<file path="config.mk">
export PLATFORM = asap7
export DESIGN_NAME = ifetch_unit
export DESIGN_NICKNAME = d
export VERILOG_FILES = /design/src/rtl/ifetch_unit.sv
export SDC_FILE = /design/constraint.sdc
export NUM_CORES = 1
export LEC_CHECK = 0
export BUFFER_PORTS_ARGS = -buffer_cell BUFx2_ASAP7_75t_R
export CAP_MARGIN = 0
export CORE_UTILIZATION = 58
export CORNER = TC
export DETAILED_ROUTE_END_ITERATION = 10
export HOLD_SLACK_MARGIN = 8.0
export PLACE_DENSITY = 0.95
export SLEW_MARGIN = 20
export SYNTH_ARGS = -nofsm -noshare
export SYNTH_HDL_FRONTEND = slang
export SYNTH_SLANG_ARGS = --single-unit
</file>
<file path="constraint.sdc">
# times in ps, capacitances in fF
create_clock -name clk -period 953 [get_ports clk]
set_input_delay 142.95 -clock clk [delete_from_list [all_inputs] [get_ports clk]]
set_output_delay 142.95 -clock clk [all_outputs]
set_load 1 [all_outputs]
</file>
<file path="src/rtl/ifetch_unit.sv">
// ifetch_unit: fetches the word at cur_pc over a req/ack bus and presents it downstream via valid/ready.
module ifetch_unit #(
    parameter int TIMEOUT = 16
) (
    input  logic        clk,
    input  logic        reset,
    input  logic [31:0] cur_pc,
    output logic        pc_advance,
    input  logic        flush,
    output logic        mem_req,
    output logic [31:0] mem_addr,
    input  logic        mem_ack,
    input  logic [31:0] mem_rdata,
    output logic        insn_valid,
    output logic [31:0] insn,
    output logic [31:0] insn_pc,
    output logic        insn_fault,
    input  logic        insn_ready
);
    typedef enum logic [1:0] {IDLE, REQ, HOLD, DROP} state_t;
    localparam logic [7:0] LAST = 8'(TIMEOUT - 1);
    state_t state, state_n;
    logic [7:0] cnt, cnt_n, cnt_inc;
    logic req_n, valid_n, fault_n, adv_n, to;
    logic [31:0] addr_n, insn_n, ipc_n;
    assign to = cnt == LAST;
    assign cnt_inc = cnt == 8'hff ? cnt : cnt + 8'd1;
    always_ff @(posedge clk or posedge reset) begin
        if (reset) begin
            state      <= IDLE;
            cnt        <= '0;
            mem_req    <= 1'b0;
            mem_addr   <= '0;
            insn_valid <= 1'b0;
            insn       <= '0;
            insn_pc    <= '0;
            insn_fault <= 1'b0;
            pc_advance <= 1'b0;
        end else begin
            state      <= state_n;
            cnt        <= cnt_n;
            mem_req    <= req_n;
            mem_addr   <= addr_n;
            insn_valid <= valid_n;
            insn       <= insn_n;
            insn_pc    <= ipc_n;
            insn_fault <= fault_n;
            pc_advance <= adv_n;
        end
    end
    always_comb begin
        state_n = state;
        cnt_n   = cnt;
        req_n   = mem_req;
        addr_n  = mem_addr;
        valid_n = insn_valid;
        insn_n  = insn;
        ipc_n   = insn_pc;
        fault_n = insn_fault;
        adv_n   = 1'b0;
        case (state)
            IDLE: if (!flush) begin
                if (cur_pc[1:0] != 2'b00) begin
                    state_n = HOLD;
                    valid_n = 1'b1;
                    fault_n = 1'b1;
                    insn_n  = '0;
                    ipc_n   = cur_pc;
                end else begin
                    state_n = REQ;
                    addr_n  = cur_pc;
                    req_n   = 1'b1;
                    cnt_n   = '0;
                end
            end
            REQ: if (mem_ack) begin
                req_n   = 1'b0;
                state_n = flush ? IDLE : HOLD;
                if (!flush) begin
                    insn_n  = mem_rdata;
                    ipc_n   = mem_addr;
                    valid_n = 1'b1;
                    fault_n = 1'b0;
                    adv_n   = 1'b1;
                end
            end else if (to) begin
                // a flush landing on the expiring cycle just abandons the fetch
                req_n   = 1'b0;
                state_n = flush ? IDLE : HOLD;
                if (!flush) begin
                    insn_n  = '0;
                    ipc_n   = mem_addr;
                    valid_n = 1'b1;
                    fault_n = 1'b1;
                end
            end else begin
                cnt_n   = cnt_inc;
                state_n = flush ? DROP : REQ;
            end
            DROP: if (mem_ack || to) begin
                req_n   = 1'b0;
                state_n = IDLE;
            end else begin
                cnt_n = cnt_inc;
            end
            HOLD: if (flush) begin
                valid_n = 1'b0;
                fault_n = 1'b0;
                state_n = IDLE;
            end else if (insn_ready) begin
                valid_n = 1'b0;
                state_n = IDLE;
            end
            default: state_n = IDLE;
        endcase
    end
endmodule
</file>
After elaboration in Yosys (flattened, before gate mapping)
Index checks and enable logic that the tools add are counted.

storage, ports and cells
  register bits = 110
  input bits = 69
  output and inout bits = 100
  logic and storage cells = 96

cells by class
  $add $sub $neg = 1
  equality and inequality tests = 17
  multiplexer cells = 53
  bitwise operators = 2
  reductions and logical operators = 14

operators with widths
  operator                                             count
  2-to-1 mux 32 bit                                    11
  one-hot mux 32 bit (2 select lines)                  2
  2-to-1 mux 8 bit                                     6
  one-hot mux 8 bit (3 select lines)                   1
  2-to-1 mux 1 bit                                     20
  2-to-1 mux 2 bit                                     9
  inequality test 2 bit, second input constant         8
  inequality test 3 bit, second input constant         4
  AND reduction 6 bit                                  2
  AND reduction 5 bit                                  2
  one-hot mux 1 bit (3 select lines)                   3
  adder 8 x 1 -> 8 bit, second input constant          1
  equality test 8 x 4 -> 1 bit, second input constant  1
  equality test 8 bit, second input constant           1
  one-hot mux 2 bit (4 select lines)                   1
  AND reduction 7 bit                                  1
  AND reduction 3 bit                                  2
  nonzero test 3 bit                                   2
  equality test 2 bit, second input constant           2
  AND reduction 4 bit                                  1
  nonzero test 2 bit                                   2
  equality test 2 x 1 -> 1 bit, second input constant  1
  logical NOT 2 bit                                    1
  NOT 1 bit                                            2
  logical OR 1 bit                                     1

Depth between registers and ports, before layout
Gate-level depths: netlist of run 1.

  depth after elaboration = 5
  depth in mapped cells = 8
  gate-level depth less buffers = 5

Worst setup path before layout of run 1
OpenSTA, ideal clock, no wires.

  path kind = input to register
  from = input mem_ack
  to = register insn_pc[0]
  data arrival time = 328.4 ps
  data required time = 944.6 ps
  setup slack = 616.2 ps
  cell stages on the path = 6
  cell sequence = INVx1 > OA31x2 > AOI211x1 > BUFx3 > OA211x2 > AO21x2

on the way
  longest elaborated chain between the ends = 2
  elaborated cells on any way between the ends = 4
  those cells by class = eq/ne: 1; mux: 2; reduce/logical: 1

ends and longest elaborated chain
  what                                                                                                RTL line  RTL
  start, declared                                                                                     12        input logic mem_ack,
  inequality test 3 bit (no source line) / 2-to-1 mux 32 bit (equally long branches)                  -
  AND reduction 4 bit (no source line) / one-hot mux 32 bit (2 select lines) (equally long branches)  -
  end signal, assigned                                                                                46        insn_pc <= ipc_n;
  end, declared                                                                                       16        output logic [31:0] insn_pc,

Parallel ways exist; a longest one is shown, timed or not.
A chain may end at the register's enable or synchronous reset.

Worst setup path after layout of run 1
  from = register state[0]
  to = register insn_pc[30]

on the way
  longest elaborated chain between the ends = 3
  elaborated cells on any way between the ends = 8
  those cells by class = eq/ne: 4; mux: 1; reduce/logical: 3

ends and longest elaborated chain
  what                                                                      RTL line  RTL
  start, declared                                                           22        state_t state, state_n;
  start signal, assigned                                                    40        state <= state_n;
  equality test 2 x 1 -> 1 bit / logical NOT 2 bit (equally long branches)  61        case (state)
  inequality test 3 bit (no source line) (tied with other cells)            -
  AND reduction 4 bit (no source line)                                      -

Parallel ways exist; a longest one is shown, timed or not.

==> results of run 1 <==
report_power, final:
group | leakage [nW] | switching [W] | internal [W] | total (W)
sequential | 18.3 | 0.0000231 | 0.000150 | 0.000173
clock | 2.35 | 0.0000439 | 0.0000322 | 0.0000761
combinational | 47.8 | 0.0000675 | 0.0000712 | 0.000139
total | 68.5 | 0.000135 | 0.000253 | 0.000388
worst max-delay path by stage:
| stage | endpoint | slack, ps | from |
|---|---|---|---|
| after floorplan | cnt[0] | 516 | reset |
| after global placement | insn_pc[27] | 512 | mem_ack |
| after detailed placement | insn_pc[29] | 507 | mem_ack |
| after CTS | insn[18] | 521 | state[0] |
| after global routing | insn_pc[30] | 498 | state[0] |
| final | insn_pc[30] | 509 | state[0] |
per-layer routing:
layer | vias up | wire length (um) | global-route usage | share of wire
M7 | - | 0 | 0 | 0
M6 | 0 | 0 | 0 | 0
M5 | 0 | 93 | 0.0473 | 0.052
M4 | 103 | 286 | 0.0411 | 0.16
M3 | 613 | 894 | 0.240 | 0.50
M2 | 3284 | 527 | 0.253 | 0.29
M1 | 2199 | - | - | -
cell usage after synthesis (all sizes together) (2+ instances only):
| library cell | number | area [um^2] |
|---|---|---|
| AND3 | 35 | 3.06 |
| AND2 | 4 | 0.350 |
| OAI21 | 8 | 0.933 |
| NOR2 | 4 | 0.350 |
| BUF | 41 | 3.63 |
| OA21 | 35 | 3.57 |
| DFFASRHQN | 110 | 41.7 |
| OA211 | 33 | 3.85 |
| AO21 | 101 | 9.71 |
| OR3 | 9 | 0.787 |
| OR4 | 4 | 0.423 |
| OR5 | 2 | 0.233 |
| INV | 114 | 4.99 |
| NAND2 | 38 | 3.32 |
| AO32 | 3 | 0.350 |
| OAI22 | 2 | 0.292 |
cell families (layout without fill, tap and decap cells):
family | count (synthesis) | after routing
simple gates | 99 | 99
buf+inv | 155 | 306
xor+xnor | 1 | 1
other cells | 1 | 110
compound gates | 187 | 187
flops | 110 | 110
flip-flops by register name, summed over array words and instances (netlist names):
name / flops
cnt: 8
insn: 32
insn_fault: 1
insn_pc: 32
insn_valid: 1
mem_addr: 32
mem_req: 1
pc_advance: 1
state: 2
layout by cell type, fill, tap and decap left out, drive strengths merged, types with 2 or more instances in the layout:
cell type,n
OR4,4
OA21,35
NAND2,38
OA211,33
INV,117
OR5,2
AND2,4
OAI22,2
AO32,3
TIEHI,110
BUF,189
AO21,101
NOR2,4
OAI21,8
OR3,9
AND3,35
DFFASRHQN,110
cell type report:
class	instances	area (um^2)	area share
Sequential cell	110	41.7	0.426
Multi-Input combinational cell	287	28.6	0.293
Timing Repair Buffer	176	13.3	0.136
Inverter	114	5.02	0.0513
Tie cell	110	4.81	0.0492
Tap cell	84	2.45	0.0251
Clock buffer	13	1.57	0.0161
Clock inverter	3	0.292	0.00298
worst max-delay path, delay by kind of cell (launching register included):
| family | cells | cell delay, ps |
|---|---|---|
| DFF | 1 | 125 |
| and+or+nand+nor | 1 | 123 |
| buffers and inverters | 2 | 84 |
| AOI/OAI and AO/OA | 2 | 75 |
metrics by stage:
stage | instances | utilization | instance area, um^2 | hold slack [ps] | setup slack, ps
2_1_floorplan | 662 | - | 83.8 | 57.8 | 516
6_report | 897 | 0.743 | 97.8 | 61.8 | 509
3_5_place_dp | 879 | 0.724 | 95.4 | 60.9 | 507
5_1_grt | 897 | 0.743 | 97.8 | 64.2 | 498
3_3_place_gp | 879 | 0.724 | 95.4 | 60.5 | 512
4_1_cts | 895 | 0.739 | 97.2 | 60.8 | 521
==> results.yml, run 1 <==
clock_network:
  insertion_delay_ps: 67
  max-clock-path-buffers: 2
  clkTransAtPathRegs_ps: 30
  cts_hold_repair.buffers: 0
  tritoncts: "built"
  postCtsSetupBuffers: 0
  ctsResizeCount: 0
  cts_inserted_buffers: 9
  cts_max_level: 3
  cts_root_buffer: "BUFx4_ASAP7_75t_R"
  clock_sinks: 110
setup_path:
  timing.critical_path.arrival_ps: 494
  critical_path.slowest_cell: "DFFASRHQNx1_ASAP7_75t_R"
  r2r-start: "state[0]"
  timing.critical_path.required_ps: 1003
  worstSetupEndpointType: "flip-flop"
  rrSetupSlack_ps: 509
  crit_path_cell_trace: "INVx1, BUFx3, NAND2x1, OA211x2, AO21x2"
  crit_path_start_kind: "flip-flop"
  r2r_path_end: "insn_pc[30]"
  path_class: "flip-flop to flip-flop"
  r2r_cells: 5
  crit_path_max_incr_delay_ps: 125
  crit_fanout: 37
yosys:
  synth_top_flop_cell: "DFFASRHQNx1_ASAP7_75t_R"
  yosysUniqueCellTypes: 31
  synth-adder-area-share: 0
  synth_compound_gate_area_share: 0.248
  xor_xnor_share_of_the_synthesized_area: 0.00203
  yosys_warnings: 1
  post_synthesis_cell_area_um2: 79.0
  synthCells: 553
  avgSynthCellArea_um2: 0.143
  synth.yosys.seq_area_share: 0.528
  postSynth.asyncResetShare: 1.00
  synth_comb_area_leader: "compound AO/OA/AOI/OAI gates"
  post_synth_and_or_nand_nor_area_fraction: 0.112
  ys_ff_latch: 110
run_status:
  result_of_the_run: "completed"
finish:
  fillerInstances: 595
  flow.area_growth_from_synthesis_pct: 23.8
  n_antenna_cell: 0
  layout.nets: 877
  ratio_of_cells_with_drive_above_1_in_the_final_layout: 0.406
timing:
  finalHoldViolations: 0
  slew_violations: 0
  rsz_0062_raised_after_global_routing: "false"
  timing.max_slew.rel_slack: 0.281
  max_freq_ghz: 2.25
  final_min_period_over_clock_period: 0.466
  finalSetupViolations: 0
  min_period_ps: 444
  total_negative_slack_ps: 0
  worst_slew_pin_slew_ps: 230
  finalClockSkew_ps: 5.02
drt:
  drt_iter0_drc: 195
  via_count: 6199
  drt-pass1-iter-count: 4
  routed_wirelength_um: 1800
  post_drt_via_cell_ratio: 6.91
  detail_route.wl_per_cell_um: 2.01
  post-route-drc-count: 0
  detail-route-antenna-nets: 0
global_route:
  grt_first_pass_wirelength_um: 2800
  grt_start_max_net_pins: 72
  grt_pass1_vias: 5765
  globalRoute.totalOverflow: 0
  grt_usage: 0.118
min_path:
  worstHoldEndpoint: "mem_req"
  timing.hold.worst.class: "flip-flop to flip-flop"
  min-delay-start: "mem_req"
  min_path_cells: 1
placement:
  gp_weighted_congestion: 0.580
  post-dp-hpwl_um: 1300
  port-buffer-count: 168
job:
  drv_cap: 0
power:
  power.static_leakage_nw: 68.5
  ir_worst_vdd_uv: 1510
  finalPower_w: 0.000388
  cellPowerDensity_mw_per_mm2: 3960
floorplan:
  rows: 42
  floorplan.initialDensity: 0.600
  boundaryPins: 169
  die-area_um2: 187
  horizontal_extent_of_the_die_um: 13.7
  coreArea_um2: 132
  dieHeight_um: 13.7
No activity file was read; power rests on OpenSTA's default activity.
==> inputs of run 2 (changes only) <==
ABC_AREA = 1   (was default)
CORE_UTILIZATION = 56   (was 58)
PLACE_DENSITY = 0.93   (was 0.95)
clock period = 430 ps   (was 953 ps; I/O delays follow)
==> run 2 against run 1 <==
Flip-flop and latch count unchanged; cell count up 21%; register-to-register slack worse by 450 ps; largest power group is now combinational logic.
==> results.yml, run 2 <==
run_status:
  result_of_the_run: "completed"
yosys:
  yosysTopAreaCell: "DFFASRHQNx1_ASAP7_75t_R"
  synthTopCellsByArea: "DFFASRHQNx1_ASAP7_75t_R (43%), NAND2x1_ASAP7_75t_R (13%), NAND3x1_ASAP7_75t_R (11%)"
  yosysUniqueCellTypes: 25
  post-synth-top-count-cell: "NAND2x1_ASAP7_75t_R"
  synth_top_area_frac: 0.429
  postSynth.asyncResetShare: 1.00
  ys_ff_latch: 110
  synth_top_flop_cell: "DFFASRHQNx1_ASAP7_75t_R"
  synth_common_cells: "NAND2x1_ASAP7_75t_R (140), INVx1_ASAP7_75t_R (119), DFFASRHQNx1_ASAP7_75t_R (110), NAND3x1_ASAP7_75t_R (68), AND3x1_ASAP7_75t_R (67)"
  post_synthesis_cell_area_um2: 97.2
  synthCells: 724
  yosys_warnings: 1
  synth.yosys.seq_area_share: 0.429
  avgSynthCellArea_um2: 0.134
drt:
  routed_wirelength_um: 1990
  m4_wirelength_um: 216
  detail_route.wl_per_cell_um: 1.84
  routedLengthm2_um: 621
  via_count: 7012
  post_drt_via_cell_ratio: 6.46
  m3RoutedLength_um: 1020
  detail-route-antenna-nets: 0
  drt-pass1-iter-count: 4
  drt_iter0_drc: 142
  post-route-drc-count: 0
power:
  switching_share_of_power: 0.429
  ir_worst_vdd_uv: 3600
  pwr-share-clk: 0.139
  power_frac_seq: 0.345
  pwr-share-comb: 0.517
  switching_power_w: 0.000565
  cell_internal_pwr_w: 0.000752
  power.static_leakage_nw: 78.9
  cellPowerDensity_mw_per_mm2: 11200
timing:
  max_freq_ghz: 2.71
  slew_violations: 0
  hold_worst_slack_ps: 12.9
  finalSetupViolations: 0
  timing.max_slew.rel_slack: 0.458
  min_period_ps: 369
  worst_slew_pin_slew_ps: 174
  final_min_period_over_clock_period: 0.858
  finalClockSkew_ps: 5.19
  rsz_0062_raised_after_global_routing: "false"
  total_negative_slack_ps: 0
  finalHoldViolations: 0
floorplan:
  boundaryPins: 169
  die-area_um2: 230
  dieHeight_um: 15.2
  floorplan.initialDensity: 0.571
  coreArea_um2: 170
  horizontal_extent_of_the_die_um: 15.2
  rows: 48
placement:
  post-dp-hpwl_um: 1420
  gp_weighted_congestion: 0.553
  dp.cells: 1064
  port-buffer-count: 168
finish:
  fillerInstances: 837
  most_common_cell_after_layout_fill_and_taps_aside: "BUFx2_ASAP7_75t_R"
  flow.area_growth_from_synthesis_pct: 21.1
  layout.cells.non_filler: 1085
  biggestRegsByFlops: "insn (32), insn_pc (32), mem_addr (32)"
  n_antenna_cell: 0
  mostFrequentLayoutCells: "BUFx2_ASAP7_75t_R (173), NAND2x1_ASAP7_75t_R (140), INVx1_ASAP7_75t_R (118), DFFASRHQNx1_ASAP7_75t_R (110), TIEHIx1_ASAP7_75t_R (110)"
  layout.nets: 1053
  ratio_of_cells_with_drive_above_1_in_the_final_layout: 0.242
setup_path:
  timing.critical_path.required_ps: 481
  crit_path_start_kind: "flip-flop"
  path_class: "flip-flop to flip-flop"
  crit_fanout: 37
  worstSetupEndpointType: "flip-flop"
  cp-startpoint: "cnt[1]"
  timing.critical_path.arrival_ps: 420
  r2r_cells: 8
  r2r-start: "cnt[1]"
  rrSetupSlack_ps: 61
  r2r_path_end: "insn_pc[15]"
global_route:
  grt_pass1_vias: 6595
  globalRoute.totalOverflow: 0
  grt_first_pass_wirelength_um: 3160
  grt_start_max_net_pins: 67
  grt_usage: 0.107
job:
  drv_cap: 0
clock_network:
  insertion_delay_ps: 69
  clkTransAtPathRegs_ps: 30
  cts_root_buffer: "BUFx4_ASAP7_75t_R"
  cts_inserted_buffers: 9
  max-clock-path-buffers: 2
  clock_sinks: 110
  tritoncts: "built"
  cts_max_level: 3
min_path:
  worstHoldEndpoint: "mem_addr[4]"
  timing.hold.worst.class: "input pin to flip-flop"
  min_path_cells: 2
  min-delay-start: "cur_pc[4]"
run 2: cell count changes in the layout (fill, tap and decap cells not counted), moves of 21 or more:
cell | previous run | this run
AND3x1_ASAP7_75t_R | 35 | 67
AO21x1_ASAP7_75t_R | 41 | 64
AO21x2_ASAP7_75t_R | 60 | 0
NAND2x1_ASAP7_75t_R | 38 | 140
NAND2x2_ASAP7_75t_R | 0 | 21
NAND3x1_ASAP7_75t_R | 0 | 68
NOR2x1_ASAP7_75t_R | 4 | 52
OA211x2_ASAP7_75t_R | 33 | 1
OA21x2_ASAP7_75t_R | 35 | 6
run 2: kinds of logic (layout without fill, tap and decap cells):
family | after synthesis | after routing | share of synthesized area
other | 1 | 110 | 0.000450
AOI/OAI and AO/OA | 88 | 88 | 0.0864
DFF | 110 | 110 | 0.429
xor gates and xnor gates | 2 | 2 | 0.00330
buffers and inverters | 167 | 323 | 0.0944
and+or+nand+nor | 356 | 356 | 0.386
run 2: metal layers:
| metal | vias to the layer above | track usage | part of all wire |
|---|---|---|---|
| M1 | 2647 | - | - |
| M2 | 3709 | 0.231 | 0.31 |
| M3 | 520 | 0.221 | 0.51 |
| M4 | 136 | 0.0273 | 0.11 |
| M5 | 0 | 0.0458 | 0.067 |
| M6 | 0 | 0 | 0 |
| M7 | - | 0 | 0 |
run 2: how the worst max path moves through the flow:
stage	to	slack, ps	cells past startpoint
6_report	insn_pc[15]	61	8
5_1_grt	insn_pc[19]	58	8
4_1_cts	insn_fault	90	8
3_5_place_dp	insn[15]	93	7
3_3_place_gp	insn_fault	100	8
2_1_floorplan	cnt[0]	72	1
run 2: through the flow:
step	utilization	instance area, um^2	worst slack (ps)	power, W
global route	0.692	118	57.8	0.00137
detailed placement	0.675	115	92.7	0.00114
global placement	0.675	115	100	0.00113
floorplan	-	102	71.9	0.000974
CTS	0.688	117	89.8	0.00131
finish	0.692	118	60.9	0.00132
run 2: power groups by stage:
stage / sequential, W / combinational [W] / clock (W)
3_3_place_gp: 0.000461 / 0.000665 / 0
4_1_cts: 0.000454 / 0.000675 / 0.000183
5_1_grt: 0.000460 / 0.000714 / 0.000192
3_5_place_dp: 0.000463 / 0.000672 / 0
2_1_floorplan: 0.000457 / 0.000518 / 0
6_report: 0.000454 / 0.000680 / 0.000183
run 2: critical path, cell delays in order (launching register included):
cell	delay, ps
DFFASRHQNx1_ASAP7_75t_R	75
NOR2x1_ASAP7_75t_R	36
AND2x2_ASAP7_75t_R	30
AOI21x1_ASAP7_75t_R	16
AOI21x1_ASAP7_75t_R	22
BUFx6f_ASAP7_75t_R	45
BUFx24_ASAP7_75t_R	48
NAND3x1_ASAP7_75t_R	18
NAND2x1_ASAP7_75t_R	19
run 2: repair_timing:
action,in CTS,in global routing
resized for setup,0,0
hold buffers,0,4
endpoints found under the hold margin,0,4
setup buffers,0,0
run 2: layout make-up:
cell class	instances	area, um^2	area share
Sequential cell	110	41.7	0.354
Tie cell	110	4.81	0.0409
Tap cell	96	2.80	0.0238
Clock buffer	14	1.78	0.0151
Timing Repair Buffer	188	14.6	0.124
Multi-Input combinational cell	446	46.3	0.393
Clock inverter	2	0.423	0.00359
Inverter	119	5.23	0.0445
==> inputs of run 3 (changes only) <==
CORE_UTILIZATION = 50   (was 56)
PLACE_DENSITY = 0.85   (was 0.93)
==> run 3 against run 2 <==
Combinational power down 3%; register-to-register slack better by 2 ps; critical path type unchanged; critical endpoint is now insn_pc[26]; global-route usage down 1.1 points; highest routed layer unchanged; worst hold slack worse by 0.19 ps; via count down 1.6%.
==> results.yml, run 3 (synthesized netlist as in run 2, its figures left out) <==
placement:
  dp.cells: 1068
  gp_weighted_congestion: 0.573
  detailed_place.area_um2: 115
  port-buffer-count: 168
  post-dp-hpwl_um: 1400
finish:
  layout.cells.non_filler: 1088
  flow.area_growth_from_synthesis_pct: 20.5
  layout.core_utilization: 0.613
  layout.nets: 1050
  biggestRegsByFlops: "insn (32), insn_pc (32), mem_addr (32)"
  n_antenna_cell: 0
  multi_input_comb_area_um2: 46.3
  most_common_cell_after_layout_fill_and_taps_aside: "BUFx2_ASAP7_75t_R"
  mostFrequentLayoutCells: "BUFx2_ASAP7_75t_R (173), NAND2x1_ASAP7_75t_R (140), INVx1_ASAP7_75t_R (118), DFFASRHQNx1_ASAP7_75t_R (110), TIEHIx1_ASAP7_75t_R (110)"
  finish.instance_area_um2: 117
  ff_latch_area_um2: 41.7
  ratio_of_cells_with_drive_above_1_in_the_final_layout: 0.239
  fillerInstances: 1017
setup_path:
  path_class: "flip-flop to flip-flop"
  crit_fanout: 66
  timing.critical_path.arrival_ps: 416
  worstSetupEndpointType: "flip-flop"
  rrSetupSlack_ps: 63
  crit_path_max_incr_delay_ps: 109
  worst_path_dominant_cell_family: "flip-flops"
  timing.critical_path.required_ps: 479
  worstPathBufferInverterCount: 2
  crit_path_cell_trace: "NAND2x2, OR3x1, INVx1, AOI21x1, BUFx6f, NAND3x1, NAND2x1"
  critical_path.slowest_cell: "DFFASRHQNx1_ASAP7_75t_R"
  crit_path_start_kind: "flip-flop"
drt:
  detail-route-antenna-nets: 0
  post-route-drc-count: 0
  routed_wirelength_um: 1980
  via_count: 6900
  post_drt_via_cell_ratio: 6.34
  drt_iter0_drc: 135
  detail_route.wl_per_cell_um: 1.82
  drt-pass1-iter-count: 4
timing:
  worst_slew_pin_slew_ps: 186
  finalHoldViolations: 0
  max_freq_ghz: 2.73
  final_min_period_over_clock_period: 0.853
  rsz_0062_raised_after_global_routing: "false"
  slew_violations: 0
  finalSetupViolations: 0
  timing.max_slew.rel_slack: 0.419
  min_period_ps: 367
  finalClockSkew_ps: 5.29
  total_negative_slack_ps: 0
floorplan:
  rows: 51
  dieHeight_um: 15.9
  horizontal_extent_of_the_die_um: 15.9
  die-area_um2: 254
  boundaryPins: 169
  coreArea_um2: 191
  floorplan.initialDensity: 0.509
global_route:
  grt_start_max_net_pins: 67
  grt_first_pass_wirelength_um: 3100
  grt_pass1_vias: 6348
  grt_usage: 0.0961
  globalRoute.totalOverflow: 0
clock_network:
  cts_max_level: 3
  insertion_delay_ps: 67
  cts_inserted_buffers: 9
  clock_sinks: 110
  postCtsSetupBuffers: 0
  clkTransAtPathRegs_ps: 32
  tritoncts: "built"
  cts_root_buffer: "BUFx4_ASAP7_75t_R"
  max-clock-path-buffers: 2
run_status:
  result_of_the_run: "completed"
min_path:
  timing.hold.worst.class: "input pin to flip-flop"
job:
  drv_cap: 0
power:
  power.static_leakage_nw: 77.4
  ir_worst_vdd_uv: 3320
  finalPower_w: 0.00129
  cellPowerDensity_mw_per_mm2: 11000
[run 3: changes by cell type in the layout (fill, tap and decap cells not counted), sizes merged]
cell / before / now
INV: 120 / 121
BUF: 202 / 198
[run 3: metal layers]
layer	vias to the layer above	global-route usage	part of all wire	wire length (um)
M1	2641	-	-	-
M2	3664	0.209	0.33	659
M3	452	0.194	0.50	981
M4	143	0.0237	0.098	194
M5	0	0.0451	0.071	141
M6	0	0	0	0
M7	-	0	0	0
[run 3: worst paths after layout]
check,from,endpoint,depth (start not counted)
hold / removal,cur_pc[5],mem_addr[5],2
max in group asynchronous,reset,insn[24],3
setup reg to reg,state[0],insn_pc[26],7
min in group asynchronous,reset,mem_addr[13],2
hold reg to reg,mem_req,mem_req,1
setup / recovery,state[0],insn_pc[26],7
[run 3: repair_timing]
item / in CTS / in global routing
endpoints found under the hold margin: 0 / 4
resized for setup: 0 / 0
hold buffers: 0 / 4
[run 3: layout make-up]
class | instances | share of cell area
clock buffers | 13 | 0.0129
clock inverters | 3 | 0.00436
inverters | 119 | 0.0447
multi-input cells | 446 | 0.395
flip-flops and latches | 110 | 0.356
well taps | 102 | 0.0254
tie cells | 110 | 0.0411
repair buffers | 185 | 0.120
[run 3: power by group]
part           switching, W  total [W]  internal [W]
Clock              0.000102   0.000170     0.0000679
Combinational      0.000398   0.000663      0.000265
Sequential        0.0000614   0.000460      0.000399
Total              0.000561    0.00129      0.000731
[run 3: per-stage QoR]
| step | setup WS (ps) | hold slack [ps] |
|---|---|---|
| 2_1_floorplan | 71.9 | 55.3 |
| 3_3_place_gp | 72.9 | 57.6 |
| 3_5_place_dp | 68.1 | 58.7 |
| 4_1_cts | 68.6 | 10.2 |
| 5_1_grt | 53.3 | 8.03 |
| 6_report | 63.4 | 12.7 |
